[src/rtl/encode_mux_pipe.sv]
// Registered, flow-controlled binary-select lane mux with a saturating out-of-range counter.
// Define ENCODE_MUX_PIPE_SKID_EN for a main+skid buffer with a registered in_ready.
module encode_mux_pipe #(
    parameter int WIDTH         = 32,
    parameter int CNT           = 5,
    parameter int CNT_WIDTH     = 3,
    parameter int ERR_CNT_WIDTH = 8
) (
    input  logic                     clk,
    input  logic                     rst_n,
    input  logic                     in_valid,
    output logic                     in_ready,
    input  logic [WIDTH*CNT-1:0]     din,
    input  logic [CNT_WIDTH-1:0]     sel,
    output logic                     out_valid,
    input  logic                     out_ready,
    output logic [WIDTH-1:0]         dout,
    output logic                     sel_err,
    output logic [ERR_CNT_WIDTH-1:0] err_cnt,
    input  logic                     err_clr
);

    // Handshake: a beat moves on a rising edge when valid & ready are both high;
    // a producer holds valid and its payload steady until that edge.

    logic [WIDTH-1:0] sel_data;
    logic             sel_bad;
    logic             in_xfer;
    logic             out_xfer;

    always_comb begin
        sel_data = '0;
        for (int k = 0; k < CNT; k++) begin
            if (sel == CNT_WIDTH'(k)) begin
                sel_data = din[k*WIDTH +: WIDTH];
            end
        end
    end

    // Widened by one bit so CNT == 2**CNT_WIDTH does not wrap the bound to zero.
    assign sel_bad  = ({1'b0, sel} >= (CNT_WIDTH+1)'(CNT));
    assign in_xfer  = in_valid & in_ready;
    assign out_xfer = out_valid & out_ready;

    always_ff @(posedge clk or negedge rst_n) begin
        if (!rst_n) begin
            err_cnt <= '0;
        end else if (err_clr) begin
            err_cnt <= '0;
        end else if (in_xfer && sel_bad && (err_cnt != '1)) begin
            err_cnt <= err_cnt + ERR_CNT_WIDTH'(1);
        end
    end

`ifdef ENCODE_MUX_PIPE_SKID_EN
    logic             skid_valid;
    logic [WIDTH-1:0] skid_data;
    logic             skid_err;

    assign in_ready = !skid_valid;

    always_ff @(posedge clk or negedge rst_n) begin
        if (!rst_n) begin
            out_valid  <= 1'b0;
            dout       <= '0;
            sel_err    <= 1'b0;
            skid_valid <= 1'b0;
            skid_data  <= '0;
            skid_err   <= 1'b0;
        end else if (!out_valid) begin
            if (in_xfer) begin
                out_valid <= 1'b1;
                dout      <= sel_bad ? '0 : sel_data;
                sel_err   <= sel_bad;
            end
        end else if (out_xfer) begin
            // Skid is older than any incoming beat, so it drains first.
            if (skid_valid) begin
                dout       <= skid_data;
                sel_err    <= skid_err;
                skid_valid <= 1'b0;
            end else if (in_xfer) begin
                dout    <= sel_bad ? '0 : sel_data;
                sel_err <= sel_bad;
            end else begin
                out_valid <= 1'b0;
            end
        end else if (in_xfer) begin
            skid_valid <= 1'b1;
            skid_data  <= sel_bad ? '0 : sel_data;
            skid_err   <= sel_bad;
        end
    end
`else
    assign in_ready = !out_valid || out_ready;

    always_ff @(posedge clk or negedge rst_n) begin
        if (!rst_n) begin
            out_valid <= 1'b0;
            dout      <= '0;
            sel_err   <= 1'b0;
        end else if (in_xfer) begin
            out_valid <= 1'b1;
            dout      <= sel_bad ? '0 : sel_data;
            sel_err   <= sel_bad;
        end else if (out_xfer) begin
            out_valid <= 1'b0;
        end
    end
`endif

endmodule

[config.mk]
export PLATFORM = asap7
export DESIGN_NAME = encode_mux_pipe
export DESIGN_NICKNAME = d
export VERILOG_FILES = /design/src/rtl/encode_mux_pipe.sv
export SDC_FILE = /design/constraint.sdc
export NUM_CORES = 1
export LEC_CHECK = 0
export BUFFER_PORTS_ARGS = -buffer_cell BUFx2_ASAP7_75t_R
export CORE_MARGIN = 1
export CORE_UTILIZATION = 48
export CORNER = WC
export CTS_CLUSTER_SIZE = 12
export DETAILED_ROUTE_END_ITERATION = 8
export HOLD_SLACK_MARGIN = 15.0
export PLACE_DENSITY = 0.92
export SLEW_MARGIN = 20
export SYNTH_ARGS = -nofsm -noshare
export SYNTH_HDL_FRONTEND = slang
export SYNTH_SLANG_ARGS = --single-unit
[constraint.sdc]
# times in ps, capacitances in fF
create_clock -name clk -period 460 [get_ports clk]
set_input_delay 46 -clock clk [delete_from_list [all_inputs] [get_ports clk]]
set_output_delay 46 -clock clk [all_outputs]
set_load 2 [all_outputs]
==> results of run 1 <==
[registers in the layout, summed over array words and instances, names as in the netlist]
register / cells
dout: 32
out_valid: 1
sel_err: 1
err_cnt: 8
[cells by family (layout without fill, tap and decap cells)]
| family | Yosys count | in the layout | synth area share (%) |
|---|---|---|---|
| simple gates | 128 | 128 | 21.67 |
| xor+xnor | 1 | 1 | 0.3305 |
| other cells | 1 | 42 | 0.08262 |
| flops | 42 | 42 | 30.07 |
| compound gates | 141 | 141 | 32.72 |
| buf+inv | 140 | 393 | 15.12 |
[layout make-up]
cell class                 count  area, µm²  share of cell area, %
sequential                    42      15.92                  21.18
tap                           76      2.216                  2.948
clock buffer                   7     0.7727                  1.028
inverter                     103      4.520                  6.012
multi-input combinational    270      28.97                  38.54
tie                           42      1.837                  2.444
timing repair buffer         283      20.94                  27.85
[routing by layer]
metal / global-route usage, % / up-vias / share of wire (%)
M4: 4.817 / 127 / 14
M3: 25.23 / 432 / 50
M2: 22.03 / 2711 / 29
M1: - / 2049 / -
M7: 0 / - / 0
M5: 5.225 / 0 / 7.6
M6: 0 / 0 / 0
[Yosys cell counts, drive strengths merged]
library cell	number	area (µm²)
TIEHI	1	0.04374
AO32	2	0.2333
AOI21	30	3.499
NOR3	1	0.1604
NAND2	63	5.570
OAI21	1	0.1166
DFFASRHQN	42	15.92
AND2	13	1.137
OR5	1	0.1166
BUF	37	3.485
NOR2	3	0.2624
AOI22	28	4.082
INV	103	4.520
OR4	2	0.2041
XNOR2	1	0.1750
OR2	2	0.1750
AND4	2	0.2187
AOI211	1	0.1750
AO21	13	1.137
OA21	4	0.4082
AND3	10	0.9185
OR3	31	2.712
OA211	57	6.648
OA31	4	0.8748
OA22	1	0.1458
[cells in the final DEF (no fill, tap or decap)]
cell and count:
BUFx2_ASAP7_75t_R 281, INVx1_ASAP7_75t_R 102, NAND2x1_ASAP7_75t_R 62, OA211x2_ASAP7_75t_R 57
DFFASRHQNx1_ASAP7_75t_R 42, TIEHIx1_ASAP7_75t_R 42, OR3x1_ASAP7_75t_R 31, AOI21x1_ASAP7_75t_R 30
AOI22x1_ASAP7_75t_R 28, AND2x2_ASAP7_75t_R 13, AO21x1_ASAP7_75t_R 13, AND3x1_ASAP7_75t_R 7
OA21x2_ASAP7_75t_R 4, OA31x2_ASAP7_75t_R 4, NOR2x1_ASAP7_75t_R 3, AND3x2_ASAP7_75t_R 3
BUFx3_ASAP7_75t_R 3, BUFx6f_ASAP7_75t_R 3, OR2x2_ASAP7_75t_R 2, OR4x1_ASAP7_75t_R 2
AO32x1_ASAP7_75t_R 2, BUFx10_ASAP7_75t_R 2, NOR3x1_ASAP7_75t_R 1, NAND2x2_ASAP7_75t_R 1
XNOR2x1_ASAP7_75t_R 1, OAI21x1_ASAP7_75t_R 1, INVx2_ASAP7_75t_R 1, OA22x2_ASAP7_75t_R 1
AND4x1_ASAP7_75t_R 1, OR5x1_ASAP7_75t_R 1, AOI211x1_ASAP7_75t_R 1, AND4x2_ASAP7_75t_R 1
BUFx5_ASAP7_75t_R 1
[worst register-to-register path, delay by kind of cell (launching register included)]
family | cells | stage delay [ps]
and+or+nand+nor | 4 | 219
DFF | 1 | 144
[per-stage QoR]
step / total power [mW] / worst slack [ps] / hold slack, ps / area, µm²
3_5_place_dp: 0.1965 / 61.48 / 75.95 / 69.87
5_1_grt: 0.2610 / 61.87 / 15.10 / 75.17
6_report: 0.2521 / 71.79 / 20.04 / 75.17
4_1_cts: 0.2496 / 75.02 / 15.00 / 73.85
2_1_floorplan: 0.1574 / 98.77 / 17.75 / 54.73
3_3_place_gp: 0.1947 / 65.17 / 75.20 / 69.87
[power breakdown]
part           switching, mW  leakage (nW)  internal (mW)
combinational         0.0534           615         0.0580
sequential           0.00854           101         0.0814
clock                 0.0270          13.2         0.0230
[worst min path at each step]
stage / start / endpoint / slack, ps
3_5_place_dp: err_clr / err_cnt[7]$_DFFE_PN0P_ / 76
5_1_grt: din[140] / dout[12]$_DFFE_PN0P_ / 15
4_1_cts: din[148] / dout[20]$_DFFE_PN0P_ / 15
2_1_floorplan: rst_n / dout[0]$_DFFE_PN0P_ / 18
3_3_place_gp: err_clr / err_cnt[7]$_DFFE_PN0P_ / 75
6_report: din[138] / dout[10]$_DFFE_PN0P_ / 20
[timing repair]
item / in CTS / in global routing
endpoints found under the setup margin: 0 / 0
hold buffers: 44 / 18
hold endpoints to repair: 68 / 53
==> parameters.txt, run 1 <==
Parameter                              Value

Power and ir drop
  LEAKAGE ... 728.9 nW
  Power per standard cell area ... 3354 mW/mm²
  Peak supply drop ... 0.001843 V

Timing
  Setup repair after global routing missed its margin ... false
  Number of pins with negative max-slew slack in the final report ... 0
  Number of hold violations in the final report ... 0
  Setup TNS after final layout ... 0 ps
  Highest clock rate ... 2.576 GHz
  Max_slew headroom ... 46.15%
  Final Skew ... 9.752 ps
  Period utilization ... 84.39%
  Setup-failing EPs final ... 0
  Post-layout min period ... 388.2 ps
  Slew at the pin with the worst max-slew slack ... 172.3 ps

Placement
  DP Cell Count ... 754
  DPL Wire Length ... 1183 µm
  Number of input and output port buffers inserted ... 210
  Weighted congestion at the end of routability-driven global placement ... 0.5681

Clocking
  Post-CTS setup repair buffer count ... 0
  Clk pin slew, worst setup/hold paths ... 62 ps
  Clock buffer depth ... 2
  CTS-repair resized insts ... 0
  TritonCTS buffer count ... 5
  Clk root buf ... BUFx2_ASAP7_75t_R
  Total number of H-tree levels ... 2
  TritonCTS clock tree ... done
  Source-to-sink clock delay at the later pin of the worst-skew pair ... 83 ps
  Clock net sink count ... 42

Floorplan
  DIE HEIGHT ... 12.50 µm
  Die Width ... 12.50 µm
  CORE AREA ... 106.9 µm²
  Number of standard-cell rows in the floorplan ... 38
  Overall die area ... 156.3 µm²
  Number of I/O pins ... 211
  Starting density of the core ... 49.51%

Setup path
  Required @ worst endpoint ... 518 ps
  Worst setup EP type ... flip-flop
  Cell-by-cell listing of the critical path ... OR3x1 -> OR5x1 -> NAND2x1 -> AND3x2
  Count of cells along the worst register-to-register path ... 4
  Endpoint of the worst setup timing path ... err_cnt[6]$_DFFE_PN0P_
  Max stage delay on crit path ... 144 ps
  Crit Path Max Fanout ... 6
  Reg-to-reg critical path endpoint ... err_cnt[6]$_DFFE_PN0P_
  Data arrival time of the critical path ... 446 ps
  Slowest stage cell on the critical path ... DFFASRHQNx1_ASAP7_75t_R
  CP Buf/Inv Count ... 0
  Gate family responsible for the most delay along the worst path ... simple AND/OR/NAND/NOR gates
  Number of stages on the worst setup path ... 4
  Worst Path Class, Setup ... flip-flop to flip-flop
  Origin of the worst setup path ... err_cnt[0]$_DFFE_PN0P_
  Slack of the worst reg-to-reg path ... 72 ps
  Element type at the critical path start ... flip-flop
  Crit Reg-Reg Startpoint ... err_cnt[0]$_DFFE_PN0P_

Global route
  Sum of overflow across all layers after global routing ... 0
  Gr usage total ... 11.75%
  Pin count of the biggest net entering global routing ... 43
  First-pass GRT wire length ... 2350 µm
  Via count of the first global-routing pass ... 5,301

Detailed routing
  Via-per-instance ratio ... 6.463
  Vias after detailed routing ... 5,319
  Antenna-violating nets left ... 0
  M3 routed wirelength ... 766 µm
  Router iterations before antenna repair ... 4
  DRC viols ... 0
  Drt first-iter violations ... 90
  Detailed-routing wirelength on M2 ... 440 µm
  M4 WL ... 214 µm
  Routed WL ... 1539 µm
  Routed wirelength normalized by instance count ... 1.870 µm

Cells and area
  Share of post-route cells with drive strength above 1 ... 50.47%
  Number of antenna cells inserted ... 0
  Utilization of the core after routing ... 70.30%
  Post-synthesis to final-layout area growth ... 42.00%
  Number of inserted filler cells in the final layout ... 503
  Fin cells ... 823
  NumNets Final ... 915

Synthesis
  #FFs+latches synth ... 42
  Netlist cell types ... 33
  Avg Inst Size Synth ... 0.1169 µm²
  Post-synthesis sequential area ratio ... 30.07%
  Synthesized area ... 52.94 µm²
  Warning count from the yosys run ... 1
  Number of cells produced by synthesis ... 453

Hold path
  Count of cells along the worst hold path ... 4
  Hold Path Class ... primary input to flip-flop

Run
  Total of max-cap violations ... 0

Outcome
  Run status ... complete, no violations
(Power assumes the default switching activity.)
==> inputs of run 2 (changes only) <==
ABC_AREA = 1   (was unset)
CORE_UTILIZATION = 47   (was 48)
clock period = 380 ps   (was 460 ps; I/O delays follow)
==> parameters.txt, run 2 <==
Parameter                              Value

Setup path
  Element type at the critical path start ... flip-flop
  Data arrival time of the critical path ... 418 ps (-29 ps)
  Crit Reg-Reg Startpoint ... out_valid$_DFFE_PN0P_
  Worst Path Class, Setup ... flip-flop to flip-flop
  Count of cells along the worst register-to-register path ... 7 (+3)
  Required @ worst endpoint ... 428 ps (-90 ps)
  Crit Path Max Fanout ... 13 (+7)
  Origin of the worst setup path ... out_valid$_DFFE_PN0P_
  Worst setup EP type ... flip-flop

Outcome
  Run status ... complete, no violations

Synthesis
  Netlist cell types ... 22 (-33%)
  Top cells by count, synth ... OA21x2_ASAP7_75t_R (61), INVx1_ASAP7_75t_R (46), DFFASRHQNx1_ASAP7_75t_R (42), AOI21x1_ASAP7_75t_R (39), OAI21x1_ASAP7_75t_R (37)
  Synthesized area ... 48.92 µm² (-7.6%)
  Post-synthesis async set-or-reset flop share ... 100.0% (unchanged)
  Avg Inst Size Synth ... 0.1318 µm² (+13%)
  Warning count from the yosys run ... 1 (unchanged)
  Number of cells produced by synthesis ... 371 (-18%)
  Synth area leader ... DFFASRHQNx1_ASAP7_75t_R
  Most used DFF post-synth ... DFFASRHQNx1_ASAP7_75t_R
  Proportion of netlist area held by the largest area contributor ... 32.55% (+2.5 points)
  Largest cells by area after synthesis ... DFFASRHQNx1_ASAP7_75t_R (33%), OA21x2_ASAP7_75t_R (13%), AOI21x1_ASAP7_75t_R (9.3%)
  Post-synthesis sequential area ratio ... 32.55% (+2.5 points)
  Most common cell in the synthesized netlist ... OA21x2_ASAP7_75t_R
  #FFs+latches synth ... 42 (unchanged)

Clocking
  Clock buffer depth ... 2 (unchanged)
  Total number of H-tree levels ... 2 (unchanged)
  TritonCTS buffer count ... 5 (unchanged)
  TritonCTS clock tree ... done
  Clock net sink count ... 42 (unchanged)
  Clk pin slew, worst setup/hold paths ... 63 ps (+2 ps)
  Clk root buf ... BUFx2_ASAP7_75t_R
  Source-to-sink clock delay at the later pin of the worst-skew pair ... 83 ps (about the same)

Cells and area
  Share of post-route cells with drive strength above 1 ... 57.74% (+7.3 points)
  Footprint of the multi-input gates ... 28.17 µm² (-2.8%)
  Register area ... 15.92 µm² (unchanged)
  Largest registers ... dout (32), err_cnt (8)
  NumNets Final ... 903 (-1.3%)
  Post-synthesis to final-layout area growth ... 57.56%
  Leading cell type in the layout, fill and taps excluded ... BUFx2_ASAP7_75t_R
  Total non-filler cell area in the finished layout ... 77.07 µm² (+2.5%)
  Number of antenna cells inserted ... 0 (unchanged)
  Biggest register ... dout
  Commonest cells after routing, fill and taps aside ... BUFx2_ASAP7_75t_R (338), OA21x2_ASAP7_75t_R (61), INVx1_ASAP7_75t_R (46)
  Max reg flops ... 32 (unchanged)
  Number of inserted filler cells in the final layout ... 473 (-6.0%)

Detailed routing
  Router iterations before antenna repair ... 4 (unchanged)
  DRC viols ... 0 (unchanged)
  Via-per-instance ratio ... 6.442 (-0.32%)
  Antenna-violating nets left ... 0 (unchanged)
  Routed WL ... 1597 µm (+3.8%)
  M3 routed wirelength ... 802 µm (+4.7%)
  Routed wirelength normalized by instance count ... 1.972 µm (+5.4%)
  Detailed-routing wirelength on M2 ... 457 µm (+3.9%)
  Vias after detailed routing ... 5,218 (-1.9%)
  M4 WL ... 190 µm (-11%)
  Drt first-iter violations ... 94 (+4.4%)

Hold path
  Count of cells along the worst hold path ... 4 (unchanged)
  Hold path start ... din[65]
  Hold Path Class ... primary input to flip-flop

Global route
  Sum of overflow across all layers after global routing ... 0 (unchanged)
  Via count of the first global-routing pass ... 5,402 (+1.9%)
  Gr usage total ... 12.95% (+1.2 points)
  First-pass GRT wire length ... 2500 µm (+6.4%)
  Pin count of the biggest net entering global routing ... 31 (-28%)

Power and ir drop
  LEAKAGE ... 786.4 nW (+7.9%)
  Peak supply drop ... 0.001958 V (+6.3%)
  Power per standard cell area ... 4094 mW/mm² (+22%)
  Post-layout total power ... 315.5 µW (+25%)

Floorplan
  Number of standard-cell rows in the floorplan ... 37 (-2.6%)
  CORE AREA ... 101.4 µm² (-5.2%)
  Number of I/O pins ... 211 (unchanged)
  Overall die area ... 148.9 µm² (-4.7%)
  Starting density of the core ... 48.23% (-1.3 points)
  Die Width ... 12.20 µm (-2.4%)
  DIE HEIGHT ... 12.20 µm (-2.4%)

Placement
  Weighted congestion at the end of routability-driven global placement ... 0.5590 (-1.6%)
  Place WS ... 22.44 ps (-39.04 ps)
  Placement Cell Area ... 68.10 µm² (-2.5%)
  DPL Wire Length ... 1189 µm (+0.52%)
  Number of input and output port buffers inserted ... 210 (unchanged)

Run
  Total of max-cap violations ... 0 (unchanged)

Timing
  Highest clock rate ... 2.705 GHz (+5.0%)
  Post-layout min period ... 369.7 ps (-18.53 ps)
  Final Skew ... 9.534 ps (-0.2177 ps)
  Period utilization ... 97.29% (+13 points)
  Number of pins with negative max-slew slack in the final report ... 0 (unchanged)
  Number of hold violations in the final report ... 0 (unchanged)
  Max_slew headroom ... 45.00% (-1.1 points)
  Setup-failing EPs final ... 0 (unchanged)
  Post-route worst setup slack ... 10.31 ps (-61.47 ps)
  Setup repair after global routing missed its margin ... true
  Worst hold slack after final layout ... 15.47 ps (-4.568 ps)
  Slew at the pin with the worst max-slew slack ... 176.0 ps (+3.671 ps)
-- run 2: kinds of logic after synthesis --
logic type | share of synthesized area (%)
compound gates | 48.94
xor+xnor | 0.3279
buf+inv | 9.776
flops | 32.55
other cells | 0.08942
simple gates | 8.316
-- run 2: routing by layer --
| metal | vias to the layer above | GRT usage (%) | part of all wire (%) |
|---|---|---|---|
| M7 | - | 0 | 0 |
| M6 | 2 | 0 | 0 |
| M5 | 2 | 6.910 | 9.1 |
| M4 | 138 | 4.598 | 12 |
| M3 | 427 | 27.98 | 50 |
| M2 | 2660 | 23.79 | 29 |
| M1 | 1989 | - | - |
-- run 2: cell type report --
cell class | instances | area share (%)
multi-input cells | 248 | 36.55
repair buffers | 344 | 33.35
flip-flops and latches | 42 | 20.66
inverters | 52 | 3.159
well taps | 74 | 2.800
tie cells | 42 | 2.384
clock buffers | 7 | 1.003
clock inverters | 1 | 0.09459
-- run 2: final timing paths --
path | endpoint | slack [ps]
worst max register to register | dout[17]$_DFFE_PN0P_ | 10
min in group asynchronous | dout[30]$_DFFE_PN0P_ | 27
worst min-delay path | dout[1]$_DFFE_PN0P_ | 15
max in group asynchronous | dout[4]$_DFFE_PN0P_ | 291
worst max-delay path | dout[17]$_DFFE_PN0P_ | 10
worst min register to register | dout[27]$_DFFE_PN0P_ | 82
-- run 2: critical path: stages (launching register included) --
cell,delay [ps]
DFFASRHQNx1_ASAP7_75t_R,114
INVx3_ASAP7_75t_R,25
NAND2x2_ASAP7_75t_R,17
AND2x4_ASAP7_75t_R,44
INVx6_ASAP7_75t_R,36
BUFx6f_ASAP7_75t_R,45
AOI21x1_ASAP7_75t_R,21
AOI22x1_ASAP7_75t_R,27
-- run 2: timing repair --
item | 4_1_cts | 5_1_grt
hold buffers | 102 | 7
setup buffers | 0 | 1
setup endpoints to repair | 0 | 21
endpoints found under the hold margin | 60 | 6
resized for setup | 0 | 2
-- run 2: stage by stage --
| stage | utilization [%] | TNS [ps] | cells |
|---|---|---|---|
| 3_3_place_gp | 67.15 | 0 | 692 |
| 6_report | 75.99 | 0 | 810 |
| 4_1_cts | 75.32 | 0 | 802 |
| 5_1_grt | 75.99 | -5.810 | 810 |
| 3_5_place_dp | 67.15 | 0 | 692 |
| 2_1_floorplan | - | 0 | 412 |
-- run 2: power breakdown --
part	total (mW)	internal, mW	switching, mW
registers	0.108	0.0986	0.00962
clock network	0.0628	0.0288	0.0339
logic	0.144	0.0747	0.0690
==> inputs of run 3 (changes only) <==
BUFFER_PORTS_ARGS = -buffer_cell BUFx4_ASAP7_75t_R   (was -buffer_cell BUFx2_ASAP7_75t_R)
SKIP_CTS_REPAIR_TIMING = 1   (was unset)
==> parameters.txt, run 3 (synthesized netlist as in run 2, its figures left out) <==
Parameter                              Value

Outcome
  Run status ... complete, no violations

Timing
  Setup-failing EPs final ... 0 (unchanged)
  Max_slew headroom ... 50.59% (+5.6 points)
  Setup TNS after final layout ... 0 ps (unchanged)
  Post-layout min period ... 372.7 ps (+3.041 ps)
  Number of hold violations in the final report ... 0 (unchanged)
  Highest clock rate ... 2.683 GHz (-0.82%)
  Number of pins with negative max-slew slack in the final report ... 0 (unchanged)
  Final Skew ... 9.006 ps (-0.5277 ps)
  Slew at the pin with the worst max-slew slack ... 158.1 ps (-17.90 ps)
  Worst hold slack after final layout ... 18.73 ps (+3.260 ps)
  Period utilization ... 98.09% (+0.80 points)
  Setup repair after global routing missed its margin ... false
  Post-route worst setup slack ... 7.273 ps (-3.041 ps)

Floorplan
  Number of I/O pins ... 211 (unchanged)
  Die Width ... 12.20 µm (unchanged)
  Number of standard-cell rows in the floorplan ... 37 (unchanged)
  DIE HEIGHT ... 12.20 µm (unchanged)
  Overall die area ... 148.9 µm² (unchanged)
  Starting density of the core ... 48.23% (unchanged)
  CORE AREA ... 101.4 µm² (unchanged)

Run
  Total of max-cap violations ... 0 (unchanged)

Detailed routing
  DRC viols ... 0 (unchanged)
  Routed WL ... 1473 µm (-7.8%)
  Router iterations before antenna repair ... 3 (-1)
  Vias after detailed routing ... 4,880 (-6.5%)
  Drt first-iter violations ... 83 (-12%)
  Via-per-instance ratio ... 6.481 (+0.60%)
  Antenna-violating nets left ... 0 (unchanged)
  Routed wirelength normalized by instance count ... 1.956 µm (-0.78%)

Clocking
  Clk pin slew, worst setup/hold paths ... 62 ps (about the same)
  Total number of H-tree levels ... 2 (unchanged)
  Clk root buf ... BUFx2_ASAP7_75t_R
  Source-to-sink clock delay at the later pin of the worst-skew pair ... 82 ps (about the same)
  TritonCTS clock tree ... done
  Clock net sink count ... 42 (unchanged)
  Clock buffer depth ... 2 (unchanged)
  TritonCTS buffer count ... 5 (unchanged)

Global route
  First-pass GRT wire length ... 2238 µm (-10%)
  Via count of the first global-routing pass ... 4,772 (-12%)
  Gr usage total ... 11.62% (-1.3 points)
  Pin count of the biggest net entering global routing ... 43 (+39%)
  Sum of overflow across all layers after global routing ... 0 (unchanged)

Power and ir drop
  Peak supply drop ... 0.002033 V (+3.8%)
  Power per standard cell area ... 4028 mW/mm² (-1.6%)
  LEAKAGE ... 889.2 nW (+13%)

Setup path
  Worst setup EP type ... flip-flop
  Crit Path Max Fanout ... 14 (+1)
  Worst Path Class, Setup ... flip-flop to flip-flop
  Element type at the critical path start ... flip-flop
  Required @ worst endpoint ... 430 ps (+2 ps)
  Data arrival time of the critical path ... 422 ps (+5 ps)

Placement
  Place WS ... 10.65 ps (-11.80 ps)
  Weighted congestion at the end of routability-driven global placement ... 0.5695 (+1.9%)
  Number of input and output port buffers inserted ... 210 (unchanged)
  DP Cell Count ... 692 (unchanged)
  DPL Wire Length ... 1206 µm (+1.4%)

Cells and area
  Fin cells ... 753 (-7.0%)
  Share of post-route cells with drive strength above 1 ... 54.34% (-3.4 points)
  Post-synthesis to final-layout area growth ... 61.70%
  NumNets Final ... 846 (-6.3%)
  Max reg flops ... 32 (unchanged)
  Leading cell type in the layout, fill and taps excluded ... BUFx4_ASAP7_75t_R
  Number of antenna cells inserted ... 0 (unchanged)
  Biggest register ... dout
  Largest registers ... dout (32), err_cnt (8)
  Commonest cells after routing, fill and taps aside ... BUFx4_ASAP7_75t_R (210), BUFx2_ASAP7_75t_R (71), OA21x2_ASAP7_75t_R (61)

Hold path
  Hold Path Class ... primary input to flip-flop
==> run 3: changes by cell type in the layout (fill, tap and decap cells not counted), sizes merged <==
cell / before / now
BUF: 351 / 293
INV: 53 / 54
==> run 3: final timing paths <==
kind                                         to  cells past startpoint  slack [ps]             startpoint
setup / recovery           dout[17]$_DFFE_PN0P_                      7           7  out_valid$_DFFE_PN0P_
hold / removal             dout[26]$_DFFE_PN0P_                      4          19                din[58]
setup reg to reg           dout[17]$_DFFE_PN0P_                      7           7  out_valid$_DFFE_PN0P_
hold reg to reg            dout[20]$_DFFE_PN0P_                      1          81   dout[20]$_DFFE_PN0P_
max in group asynchronous   dout[8]$_DFFE_PN0P_                      4         306                  rst_n
min in group asynchronous  dout[21]$_DFFE_PN0P_                      4          22                  rst_n
==> run 3: cell type report <==
cell class | count | area (µm²)
clock buffers | 6 | 0.5395
clock inverters | 2 | 0.1458
fillers | 498 | 22.32
inverters | 52 | 2.420
multi-input cells | 248 | 28.23
flip-flops and latches | 42 | 15.92
well taps | 74 | 2.158
tie cells | 42 | 1.837
repair buffers | 287 | 27.85
==> run 3: power by group <==
part,internal [mW],switching [mW],total (mW)
clock,0.0194,0.0342,0.0536
sequential,0.0986,0.00976,0.108
combinational,0.0900,0.0659,0.157
==> run 3: critical path, cell delays in order, from the launching register on <==
cell and delay (ps):
DFFASRHQNx1_ASAP7_75t_R 112, INVx3_ASAP7_75t_R 25, NAND2x2_ASAP7_75t_R 17, AND2x4_ASAP7_75t_R 44
INVx5_ASAP7_75t_R 39, BUFx6f_ASAP7_75t_R 49, AOI21x1_ASAP7_75t_R 23, AOI22x1_ASAP7_75t_R 26
==> run 3: routing by layer <==
layer | wire, µm | global-route usage [%]
M2 | 458 | 23.30
M3 | 712 | 23.06
M4 | 175 | 4.785
M5 | 127 | 6.081
M6 | 0 | 0
M7 | 0 | 0
==> run 3: per-stage QoR <==
step | total power [mW] | util [%] | cell area [µm²]
global placement | 0.2564 | 73.36 | 74.40
floorplan | 0.1857 | - | 50.71
global route | 0.3301 | 77.99 | 79.10
detailed placement | 0.2587 | 73.36 | 74.40
CTS | 0.3099 | 74.04 | 75.09
finish | 0.3186 | 77.99 | 79.10
